==> src/rtl/stream_arb_pkg.sv <==
// Shared types and helpers for the readout stream arbiters.
// Holds the arbiter state enum and the rotating-priority pick.
package stream_arb_pkg;

    typedef enum logic {
        IDLE,
        XFER
    } arb_state_t;

    localparam int ARB_MAX_SRC = 32;
    localparam int ARB_IDX_W   = $clog2(ARB_MAX_SRC);

    // First set request after 'last', wrapping modulo n_src.
    function automatic int unsigned rr_pick(
        input logic [ARB_MAX_SRC-1:0] req,
        input int unsigned            n_src,
        input int unsigned            last
    );
        logic [ARB_MAX_SRC-1:0] rot;
        int unsigned            idx;
        int unsigned            win;
        logic                   hit;
        win = 0;
        hit = 1'b0;
        for (int unsigned k = 1; k <= ARB_MAX_SRC; k++) begin
            idx = (last + k) % n_src;
            rot = req >> idx;
            if (k <= n_src && !hit && rot[0]) begin
                hit = 1'b1;
                win = idx;
            end
        end
        return win;
    endfunction

endpackage

==> src/rtl/stream_arb_rr_pick.sv <==
// Combinational rotating-priority encoder.
// Search starts one past the last granted index.
module stream_arb_rr_pick
    import stream_arb_pkg::*;
#(
    parameter int N_SRC = 2,
    parameter int ID_W  = $clog2(N_SRC)
) (
    input  logic [N_SRC-1:0] req,
    input  logic [ID_W-1:0]  last,
    output logic             found,
    output logic [ID_W-1:0]  winner
);

    logic [ARB_MAX_SRC-1:0] req_ext;
    int unsigned            pick;

    always_comb begin
        req_ext            = '0;
        req_ext[N_SRC-1:0] = req;
        pick   = rr_pick(req_ext, N_SRC, 32'(last));
        found  = |req;
        winner = ID_W'(pick);
    end

endmodule

==> src/rtl/stream_burst_arbiter.sv <==
// Round-robin burst arbiter merging FWFT readout streams into one
// registered FIFO write port, with hold requests and hold timeout.
module stream_burst_arbiter
    import stream_arb_pkg::*;
#(
    parameter int N_SRC        = 2,
    parameter int DATA_WIDTH   = 32,
    parameter int MAX_BURST    = 16,
    parameter int HOLD_TIMEOUT = 255
) (
    input  logic                        CLK,
    input  logic                        RST_N,
    input  logic [N_SRC-1:0]            SRC_EMPTY,
    input  logic [N_SRC-1:0]            SRC_HOLD,
    input  logic [N_SRC*DATA_WIDTH-1:0] SRC_DATA,
    output logic [N_SRC-1:0]            SRC_READ,
    input  logic                        OUT_FULL,
    output logic                        OUT_WRITE,
    output logic [DATA_WIDTH-1:0]       OUT_DATA,
    output logic                        GRANT_VALID,
    output logic [$clog2(N_SRC)-1:0]    GRANT_ID,
    output logic                        HOLD_TIMEOUT_ERR,
    output logic [31:0]                 WORD_COUNT
);

    localparam int ID_W = $clog2(N_SRC);
    localparam int BC_W = $clog2(MAX_BURST + 1);
    localparam int HC_W = $clog2(HOLD_TIMEOUT + 1);

    localparam logic [BC_W-1:0] BURST_MAX  = BC_W'(MAX_BURST);
    localparam logic [BC_W-1:0] BURST_LAST = BC_W'(MAX_BURST - 1);
    localparam logic [HC_W-1:0] HOLD_MAX   = HC_W'(HOLD_TIMEOUT);
    localparam logic [HC_W-1:0] HOLD_LAST  = HC_W'(HOLD_TIMEOUT - 1);

    arb_state_t            state;
    arb_state_t            state_nxt;
    logic [ID_W-1:0]       last_grant;
    logic [ID_W-1:0]       win_id;
    logic                  found;
    logic [BC_W-1:0]       burst_cnt;
    logic [HC_W-1:0]       hold_cnt;
    logic [DATA_WIDTH-1:0] word;
    logic                  xfer;
    logic                  rd;
    logic                  empty_g;
    logic                  hold_g;
    logic                  idle_hold;
    logic                  rel_burst;
    logic                  rel_drain;
    logic                  rel_tmo;
    logic                  rel;

    stream_arb_rr_pick #(
        .N_SRC (N_SRC),
        .ID_W  (ID_W)
    ) u_pick (
        .req    (~SRC_EMPTY),
        .last   (last_grant),
        .found  (found),
        .winner (win_id)
    );

    always_comb begin
        xfer    = (state == XFER);
        empty_g = SRC_EMPTY[GRANT_ID];
        hold_g  = SRC_HOLD[GRANT_ID];
        word    = SRC_DATA[GRANT_ID*DATA_WIDTH +: DATA_WIDTH];
        rd      = xfer && !empty_g && !OUT_FULL;

        SRC_READ           = '0;
        SRC_READ[GRANT_ID] = rd;

        // Release checks include the read happening this cycle.
        idle_hold = xfer && empty_g && hold_g;
        rel_burst = rd && !hold_g && (burst_cnt >= BURST_LAST);
        rel_drain = xfer && empty_g && !hold_g;
        rel_tmo   = idle_hold && (hold_cnt >= HOLD_LAST);
        rel       = rel_burst || rel_drain || rel_tmo;

        HOLD_TIMEOUT_ERR = rel_tmo;
        GRANT_VALID      = xfer;

        state_nxt = state;
        unique case (state)
            IDLE:    if (found) state_nxt = XFER;
            XFER:    if (rel) state_nxt = IDLE;
            default: state_nxt = IDLE;
        endcase
    end

    always_ff @(posedge CLK or negedge RST_N) begin
        if (!RST_N) state <= IDLE;
        else        state <= state_nxt;
    end

    always_ff @(posedge CLK or negedge RST_N) begin
        if (!RST_N) begin
            GRANT_ID   <= '0;
            last_grant <= ID_W'(N_SRC - 1);
            burst_cnt  <= '0;
            hold_cnt   <= '0;
            OUT_WRITE  <= 1'b0;
            OUT_DATA   <= '0;
            WORD_COUNT <= '0;
        end else begin
            OUT_WRITE <= rd;
            if (!xfer && found) begin
                GRANT_ID  <= win_id;
                burst_cnt <= '0;
                hold_cnt  <= '0;
            end
            if (rd) begin
                OUT_DATA   <= word;
                WORD_COUNT <= WORD_COUNT + 32'd1;
                hold_cnt   <= '0;
                if (burst_cnt != BURST_MAX) burst_cnt <= burst_cnt + 1'b1;
            end else if (idle_hold && hold_cnt != HOLD_MAX) begin
                hold_cnt <= hold_cnt + 1'b1;
            end
            if (rel) last_grant <= GRANT_ID;
        end
    end

endmodule

==> config.mk <==
export PLATFORM = ihp-sg13g2
export DESIGN_NAME = stream_burst_arbiter
export DESIGN_NICKNAME = d
export VERILOG_FILES = /design/src/rtl/stream_arb_pkg.sv /design/src/rtl/stream_arb_rr_pick.sv /design/src/rtl/stream_burst_arbiter.sv
export SDC_FILE = /design/constraint.sdc
export NUM_CORES = 1
export LEC_CHECK = 0
export ABC_AREA = 1
export ABC_CLOCK_PERIOD_IN_PS = 2900
export BUFFER_PORTS_ARGS = -buffer_cell sg13g2_buf_2
export CORE_MARGIN = 17
export CORE_UTILIZATION = 55
export DETAILED_ROUTE_END_ITERATION = 10
export GPL_TIMING_DRIVEN = 0
export HOLD_SLACK_MARGIN = 0.05
export PLACE_DENSITY = 0.89
export REMOVE_ABC_BUFFERS = 1
export SLEW_MARGIN = 20
export SYNTH_ARGS = -nofsm -noshare
export SYNTH_HDL_FRONTEND = slang
export SYNTH_HIERARCHICAL = 1
export SYNTH_SLANG_ARGS = --single-unit
export TNS_END_PERCENT = 50
==> constraint.sdc <==
create_clock -name CLK -period 2.9 [get_ports CLK]
set_clock_uncertainty 0.1 [all_clocks]
set_input_delay 0.145 -clock CLK [delete_from_list [all_inputs] [get_ports CLK]]
set_output_delay 0.145 -clock CLK [all_outputs]
set_load 0.02 [all_outputs]
==> flow_metrics.tcl, run 1 <==
set metrics [dict create \
    nNetsFinal 741 \
    die_y_um 146 \
    synth.area.top_cells "dfrbpq_1, nand2_1, nand3_1, xnor2_1, inv_1" \
    drtIter0Drc 435 \
    min_period_over_period_pct 90.0 \
    clock_path_buffers 2 \
    initial_utilization_pct 56.5 \
    drtAntennaViolNets 0 \
    drv_fanout 1 \
    io_buffers 140 \
    rows 29 \
    worstPathArrival_ns 2.73 \
    worst_pin_slew_ns 0.283 \
    syn_area_per_cell_sq_um 16.4 \
    postCtsSetupBuffers 0 \
    cp-end-kind "register" \
    synth_most_common_cell "nand2_1" \
    min_period_ns 2.61 \
    rsz0062_at_grt "no" \
    critical_path.reg2reg.startpoint "GRANT_VALID$_DFF_PN0_" \
    placed_cells 584 \
    cts_buffers 17 \
    netlist_top_cells_count "nand2_1, dfrbpq_1, inv_1, nand3_1, o21ai_1" \
    cts_tree "built" \
    r2r_setup_slack_ns 0.31 \
    fmax_ghz 0.383 \
    first_pass_iters 4 \
    max_slew_margin_pct 88.7 \
    htree_levels 4 \
    die_w_um 146 \
    timing.rr.end "OUT_DATA[8]$_DFFE_PN0P_" \
    tapCellCount 0 \
    insertion_delay_ns 0.34 \
    wl_metal4_um 2030 \
    crit_required_ns 3.02 \
    run_status "finished with violations" \
    cts.clk_slew.worst_paths_ns 0.04 \
    slew_viol_final 0 \
    final_hold_viol_count 0 \
    root_buffer "buf_4" \
    hpwlAfterDp_um 12200 \
    grt_usage_pct 13.7 \
    hp-start "SRC_EMPTY[1]" \
    grt_pass1_wl_um 32100 \
    yosys.area.top_type "dfrbpq_1" \
    drt-metal2-wl_um 9700 \
    wl_metal3_um 9030 \
    synth_area_sq_um 6900 \
    n_antenna_cell 0 \
    ys_warn_count 4 \
    cap_viol_max_count 0 \
    yosysTopAreaCellShare_pct 57.5 \
    r2r_cells 14 \
    yosysSeqAreaShare_pct 57.5 \
    via_per_inst 6.30 \
    dieArea_sq_um 21300 \
    drt-total-wl_um 20900 \
    gp_congestion 0.628 \
    drive_gt1_share_pct 26.5 \
    area_delta_synth_final_pct 43.3 \
    holdPathEnd "OUT_WRITE$_DFF_PN0_" \
    ys.flop_type "dfrbpq_1" \
    setup_viol 0 \
    hp-class "in2reg" \
    pin_count 141 \
    grt-ovfl-total 0 \
    fp.coreArea_sq_um 12200 \
    ir_worst_vdd_uv 7420 \
    leakage_nw 250 \
    synth_cell_type_count 30 \
    final_cells 683 \
    synthCells 420 \
    whs_ns 0.121 \
    cts_sinks 81 \
    powerDensity_nw_per_um2 416 \
    grt_max_degree 17 \
    ys_seq_elements 81 \
    fin_setup_tns_ns 0 \
    vias 4305 \
    hold_depth 5 \
    grt_pass1_vias 4357 \
    antenna_found_initial 0 \
    wl_per_cell_um 30.6 \
    setup.worst_path.class "in2reg" \
    drc 0 \
    violations "max-fanout violations" \
    cp_max_fo 8 \
    startpoint_type "input port" \
]
-- critical path, stage by stage --
cell and delay (ns):
dlygate4sd3_1 0.38, buf_2 0.09, nor2_1 0.07, nor2b_2 0.14, buf_1 0.22, inv_2 0.07, buf_1 0.15, buf_1 0.20
nor2_2 0.08, buf_1 0.13, buf_1 0.21, buf_1 0.23, nand2_1 0.13, nand3_1 0.07, dlygate4sd3_1 0.39
-- registers in the layout (all words and copies together), names as in the netlist --
signal and cells:
last_grant 1, burst_cnt 5, GRANT_ID 1, hold_cnt 8
GRANT_VALID 1, WORD_COUNT 32, OUT_DATA 32, OUT_WRITE 1
-- cell usage in the layout (no fill, tap or decap), types with 5 or more instances in the layout --
cell type	n
a21oi_1	9
nand3_1	39
nand2b_1	6
xnor2_1	18
nand2_1	112
dfrbpq_1	81
nand2_2	5
dlygate4sd3_1	67
a22oi_1	12
nor2b_1	6
o21ai_1	22
nor2_1	20
inv_1	55
buf_2	140
nor3_1	6
nor2_2	7
buf_1	34
buf_8	16
xor2_1	7
-- metrics by stage --
step                      cell area (sq um)  worst slack, ns  utilization, %  total power [W]
after floorplan                        6800             1.13               -          0.00253
after detailed placement               8320            0.806            68.2          0.00294
after global placement                 8070            0.710            66.1          0.00287
after CTS                              9890            0.433            81.0          0.00399
after global routing                   9890            0.122            81.0          0.00427
final                                  9890            0.291            81.0          0.00412
-- cells by family (layout without fill, tap and decap cells) --
kind of cell / after synthesis / after routing / synth area share, %
flip-flops: 81 / 81 / 57.5
XOR/XNOR: 25 / 25 / 5.26
buffers and inverters: 54 / 317 / 5.08
AND/OR/NAND/NOR: 215 / 215 / 25.8
AO/OA/AOI/OAI: 45 / 45 / 6.36
-- timing repair --
action / CTS / global route
gates resized for setup: 0 / 0
hold buffers: 67 / 0
endpoints found under the hold margin: 34 / 0
endpoints found under the setup margin: 0 / 0
-- worst max-delay path by stage --
stage / start / to / slack [ns] / depth (start not counted)
finish: OUT_FULL / OUT_DATA[8]$_DFFE_PN0P_ / 0.29 / 15
global route: GRANT_VALID$_DFF_PN0_ / OUT_DATA[21]$_DFFE_PN0P_ / 0.12 / 14
CTS: GRANT_VALID$_DFF_PN0_ / SRC_READ[0] / 0.43 / 12
detailed placement: GRANT_VALID$_DFF_PN0_ / SRC_READ[0] / 0.81 / 12
global placement: SRC_EMPTY[0] / OUT_DATA[27]$_DFFE_PN0P_ / 0.71 / 8
floorplan: GRANT_VALID$_DFF_PN0_ / OUT_DATA[0]$_DFFE_PN0P_ / 1.13 / 7
-- layout make-up --
| class | count | area, sq um |
|---|---|---|
| sequential | 81 | 3970 |
| timing repair buffer | 241 | 2610 |
| multi-input combinational | 285 | 2580 |
| fill | 375 | 2320 |
| clock buffer | 17 | 392 |
| inverter | 44 | 254 |
| clock inverter | 15 | 81.6 |
-- routing by layer --
layer   vias up  track usage (%)  share of wire, %
Metal4        7             2.54               9.7
Metal5        -            0.233              0.51
Metal2     2046             33.4                46
Metal3      318             20.4                43
Metal1     1934                -                 -
-- where the power goes --
group          switching, W  internal (W)
Clock              0.000315      0.000432
Combinational      0.000645      0.000630
Sequential         0.000167       0.00193
No activity file was read; power rests on OpenSTA's default activity.
==> inputs of run 2 (changes only) <==
- ABC_AREA: 1 -> default
- CORE_UTILIZATION: 55 -> 47
- PLACE_DENSITY: 0.89 -> 0.77
==> run 2 against run 1 <==
  * Sequential power fell by 2%
  * Die area rose by 16%
  * The flow still finishes with violations (max-fanout violations)
  * Non-clock buffer count rose by 7
  * Worst hold slack got worse by 0.046 ns
  * Highest routed layer unchanged
  * Count of clock-buffer cells in the layout did not move
  * Sequential cell count did not move
==> flow_metrics.tcl, run 2 <==
set metrics [dict create \
    grt_pass1_vias 4103 \
    first_pass_iters 4 \
    drv_fanout 1 \
    final_cell_mix "buf_2, dfrbpq_1, a21oi_1" \
    grt_usage_pct 11.1 \
    wl_per_cell_um 29.7 \
    mostFrequentLayoutCell "buf_2" \
    whs_ns 0.0758 \
    dieArea_sq_um 24600 \
    power.switching_w 0.00122 \
    ys_seq_elements 81 \
    cts_tree "built" \
    cts-resized-gates 0 \
    die_y_um 157 \
    drt-total-wl_um 20300 \
    root_buffer "buf_4" \
    final_hold_viol_count 0 \
    grt-ovfl-total 0 \
    violations "max-fanout violations" \
    ir_worst_vdd_uv 7530 \
    gp_congestion 0.509 \
    max_slew_margin_pct 85.6 \
    synth.area.top_cells "dfrbpq_1, a21oi_1, nor2_1, xnor2_1, and2_1" \
    via_per_inst 6.13 \
    drtIter0Drc 365 \
    cap_viol_max_count 0 \
    worst_pin_slew_ns 0.360 \
    cp-end-kind "register" \
    rows 32 \
    r2r_cells 8 \
    vias 4196 \
    yosys.area.top_type "dfrbpq_1" \
    leakage_nw 379 \
    postCtsHoldBufs 67 \
    cp_max_fo 8 \
    setup_viol 0 \
    num-fill-cells 661 \
    comb_power_share_pct 32.5 \
    drc 0 \
    fmax_ghz 0.459 \
    synth_most_common_cell "dfrbpq_1" \
    drtAntennaViolNets 0 \
    hold_depth 5 \
    min_period_over_period_pct 75.0 \
    postCtsSetupBuffers 0 \
    io_buffers 140 \
    area_delta_synth_final_pct 42.4 \
    run_status "finished with violations" \
    min_period_ns 2.18 \
    clock_path_buffers 2 \
    powerDensity_nw_per_um2 411 \
    synth_cell_type_count 28 \
    fin_area_sq_um 10100 \
    hpwlAfterDp_um 12500 \
    pin_count 141 \
    ys.flop_type "dfrbpq_1" \
    syn_area_per_cell_sq_um 16.9 \
    grt_max_degree 17 \
    place_ws_ns 0.737 \
    final.setup.worst_slack_ns 0.724 \
    antenna_found_initial 0 \
    cts.clk_slew.worst_paths_ns 0.04 \
    cts_sinks 81 \
    pwr-share-seq_pct 49.3 \
    switching_share_pct 29.3 \
    yosysTopAreaCellShare_pct 55.8 \
    ys_warn_count 4 \
    rsz0062_at_grt "no" \
    synthCells 420 \
    yosysSeqAreaShare_pct 55.8 \
    insertion_delay_ns 0.33 \
    slew_viol_final 0 \
    startpoint_type "register" \
    crit_required_ns 3.01 \
    worstPathArrival_ns 2.29 \
    drive_gt1_share_pct 23.8 \
    tapCellCount 0 \
    fp.coreArea_sq_um 14800 \
    power.internal_w 0.00294 \
    grt_pass1_wl_um 30400 \
    setup.worst_path.class "reg2reg" \
    die_w_um 157 \
    nNetsFinal 742 \
    reg_top3 "OUT_DATA: 32 flops, WORD_COUNT: 32 flops, hold_cnt: 8 flops" \
    initial_utilization_pct 48.0 \
    synth_area_sq_um 7110 \
    placed_area_sq_um 8560 \
    cts_buffers 17 \
    p_clk_share_pct 18.2 \
    hp-class "in2reg" \
    netlist_top_cells_count "dfrbpq_1, a21oi_1, nor2_1, and2_1, inv_1" \
    htree_levels 4 \
    n_antenna_cell 0 \
]
run 2: kinds of logic after synthesis:
group                     after synthesis  synth area share [%]
muxes                                   3                 0.791
xor gates and xnor gates               34                  6.94
AOI/OAI and AO/OA                      95                  12.5
and+or+nand+nor                       165                  20.3
buffers and inverters                  42                  3.65
DFF                                    81                  55.8
run 2: metal layers:
layer   vias to the layer above  global-route usage, %  wire length [um]
Metal5                        -                      0                13
Metal3                      212                   15.6              8570
Metal2                     1976                   29.5             10300
Metal4                        2                   1.07              1430
Metal1                     2006                      -                 -
run 2: layout make-up:
type / instances / area [sq um] / share of cell area [%]
clock buffer: 17 / 392 / 3.87
inverter: 26 / 142 / 1.40
multi-input combinational: 297 / 2880 / 28.5
timing repair buffer: 248 / 2660 / 26.3
sequential: 81 / 3970 / 39.2
clock inverter: 15 / 81.6 / 0.806
run 2: path summary, 6_finish.rpt:
path	endpoint	slack [ns]	from
hold reg to reg	WORD_COUNT[15]$_DFFE_PN0P_	0.19	WORD_COUNT[15]$_DFFE_PN0P_
hold / removal	hold_cnt[7]$_DFFE_PN0P_	0.08	SRC_EMPTY[0]
setup reg to reg	WORD_COUNT[31]$_DFFE_PN0P_	0.72	GRANT_ID$_DFFE_PN0P_
min in group asynchronous	OUT_DATA[29]$_DFFE_PN0P_	0.19	RST_N
max in group asynchronous	OUT_DATA[23]$_DFFE_PN0P_	2.09	RST_N
setup / recovery	WORD_COUNT[31]$_DFFE_PN0P_	0.72	GRANT_ID$_DFFE_PN0P_
run 2: power groups by stage:
stage	registers, W	logic (W)	clock network (W)
finish	0.00205	0.00135	0.000756
global route	0.00207	0.00144	0.000815
CTS	0.00203	0.00127	0.000749
detailed placement	0.00205	0.00102	0
global placement	0.00207	0.000915	0
floorplan	0.00220	0.000391	0
run 2: metrics by stage:
stage | power (W) | utilization, % | std cells | setup TNS (ns)
2_1_floorplan | 0.00259 | - | 404 | -0.0687
3_5_place_dp | 0.00307 | 57.8 | 585 | 0
3_3_place_gp | 0.00299 | 55.8 | 544 | -18.02
5_1_grt | 0.00433 | 68.4 | 684 | 0
6_report | 0.00416 | 68.4 | 684 | 0
4_1_cts | 0.00405 | 68.4 | 684 | 0
run 2: critical path, cell delays in order (launching register included):
cell and delay [ns]:
dfrbpq_1 0.20, buf_1 0.13, buf_1 0.19, mux2_2 0.26, nor3_1 0.25, nand4_1 0.37
buf_1 0.22, nor4_1 0.19, xor2_1 0.13
==> inputs of run 3 (changes only) <==
- ABC_CLOCK_PERIOD_IN_PS: 2900 -> 2180
- clock period: 2.9 -> 2.18 ns (I/O delays scaled with it)
==> run 3 against run 2 <==
  * The flow still finishes with violations (max-fanout violations)
  * Worst setup slack lost 0.54 ns
  * Critical endpoint unchanged
  * Largest power group unchanged
  * Final cell count rose by 0.88%
  * Highest routed layer unchanged
  * Total power rose by 33%
  * Cell area up 0.82%
  * Register-to-register slack worse by 0.54 ns
==> flow_metrics.tcl, run 3 (synthesis results as in run 2) <==
set metrics [dict create \
    dieArea_sq_um 24600 \
    grt_usage_pct 10.8 \
    n_antenna_cell 0 \
    run_status "finished with violations" \
    crit_start "GRANT_ID$_DFFE_PN0P_" \
    worst_pin_slew_ns 0.366 \
    cp_max_fo 8 \
    via_per_inst 5.96 \
    mostFrequentLayoutCell "buf_2" \
    grt_pass1_wl_um 29900 \
    reg_top3 "OUT_DATA: 32 flops, WORD_COUNT: 32 flops, hold_cnt: 8 flops" \
    switching_share_pct 28.8 \
    comb_power_share_pct 32.6 \
    drive_gt1_share_pct 23.9 \
    min_period_over_period_pct 91.4 \
    setup.worst_path.class "reg2reg" \
    pin_count 141 \
    drtAntennaViolNets 0 \
    vias 4114 \
    fmax_ghz 0.502 \
    hpwlAfterDp_um 12500 \
    wl_per_cell_um 28.6 \
    final_cell_mix "buf_2, dfrbpq_1, a21oi_1" \
    cts_tree "built" \
    crit_required_ns 2.29 \
    cts_sinks 81 \
    violations "max-fanout violations" \
    root_buffer "buf_4" \
    cap_viol_max_count 0 \
    final.setup.worst_slack_ns 0.186 \
    grt-ovfl-total 0 \
    power.switching_w 0.00159 \
    min_period_ns 1.99 \
    io_buffers 140 \
    slew_viol_final 0 \
    drc 0 \
    drt-total-wl_um 19700 \
    cts_buffers 17 \
    rows 32 \
    initial_utilization_pct 48.0 \
    place_ws_ns 0.0169 \
    p_clk_share_pct 18.0 \
    hp-start "OUT_FULL" \
    setup_viol 0 \
    worstPathArrival_ns 2.10 \
    htree_levels 4 \
    fin_setup_tns_ns 0 \
    nNetsFinal 748 \
    insertion_delay_ns 0.33 \
    fp.coreArea_sq_um 14800 \
    tapCellCount 0 \
    drv_fanout 1 \
    gp_congestion 0.509 \
    max_slew_margin_pct 85.4 \
    fin_util_pct 69.0 \
    antenna_found_initial 0 \
    first_pass_iters 4 \
    leakage_nw 375 \
    pwr-share-seq_pct 49.4 \
    grt_max_degree 17 \
    critical_path.reg2reg.startpoint "GRANT_ID$_DFFE_PN0P_" \
    power.internal_w 0.00393 \
    grt_pass1_vias 4101 \
    die_w_um 157 \
    hp-class "in2reg" \
    fin_area_sq_um 10200 \
    rsz0062_at_grt "no" \
    cts.clk_slew.worst_paths_ns 0.04 \
    die_y_um 157 \
    powerDensity_nw_per_um2 540 \
    area_delta_synth_final_pct 43.6 \
    final_hold_viol_count 0 \
    ir_worst_vdd_uv 9350 \
    placed_area_sq_um 8560 \
    drtIter0Drc 330 \
    clock_path_buffers 2 \
    startpoint_type "register" \
    cp-end-kind "register" \
]
-- run 3: worst max-delay path, cell delays in order (launching register included) --
cell and delay [ns]:
dfrbpq_1 0.20, buf_1 0.12, buf_1 0.18, mux2_2 0.25, nor3_1 0.25, nand4_1 0.17
buf_2 0.11, buf_1 0.15, nor4_1 0.20, xor2_1 0.14
-- run 3: timing repair --
item                       CTS  global route
hold endpoints to repair    36             0
hold buffers                71             0
setup endpoints to repair    0            11
gates resized for setup      0             1
setup buffers                0             2
-- run 3: area by class of cell --
| cell class | count | area (sq um) |
|---|---|---|
| inverters | 26 | 142 |
| fillers | 661 | 4590 |
| repair buffers | 254 | 2750 |
| multi-input cells | 297 | 2880 |
| clock buffers | 17 | 392 |
| flip-flops and latches | 81 | 3970 |
| clock inverters | 15 | 81.6 |
-- run 3: worst paths after layout --
path | cells past startpoint | slack, ns | to
worst min-delay path | 4 | 0.08 | WORD_COUNT[3]$_DFFE_PN0P_
min in group asynchronous | 3 | 0.15 | OUT_DATA[29]$_DFFE_PN0P_
worst max register to register | 9 | 0.19 | WORD_COUNT[31]$_DFFE_PN0P_
worst max-delay path | 9 | 0.19 | WORD_COUNT[31]$_DFFE_PN0P_
worst min register to register | 1 | 0.19 | WORD_COUNT[15]$_DFFE_PN0P_
max in group asynchronous | 4 | 1.43 | OUT_DATA[3]$_DFFE_PN0P_
-- run 3: power groups by stage --
stage               clock network [W]  registers [W]  logic [W]
floorplan                           0        0.00293   0.000520
global placement                    0        0.00276    0.00122
detailed placement                  0        0.00273    0.00136
CTS                          0.000996        0.00271    0.00170
global route                  0.00108        0.00275    0.00192
finish                       0.000994        0.00272    0.00180
-- run 3: per-layer routing --
metal | wire length, um | up-vias | GRT usage (%)
Metal2 | 10200 | 1921 | 28.8
Metal3 | 8380 | 170 | 15.5
Metal1 | - | 2021 | -
Metal4 | 1110 | 2 | 0.537
Metal5 | 7 | - | 0
-- run 3: through the flow --
| step | cells | hold slack (ns) | total power [W] |
|---|---|---|---|
| detailed placement | 585 | 0.179 | 0.00409 |
| global placement | 544 | 0.168 | 0.00398 |
| global route | 690 | 0.0941 | 0.00575 |
| floorplan | 404 | 0.106 | 0.00345 |
| finish | 690 | 0.0820 | 0.00552 |
| CTS | 688 | 0.0761 | 0.00541 |
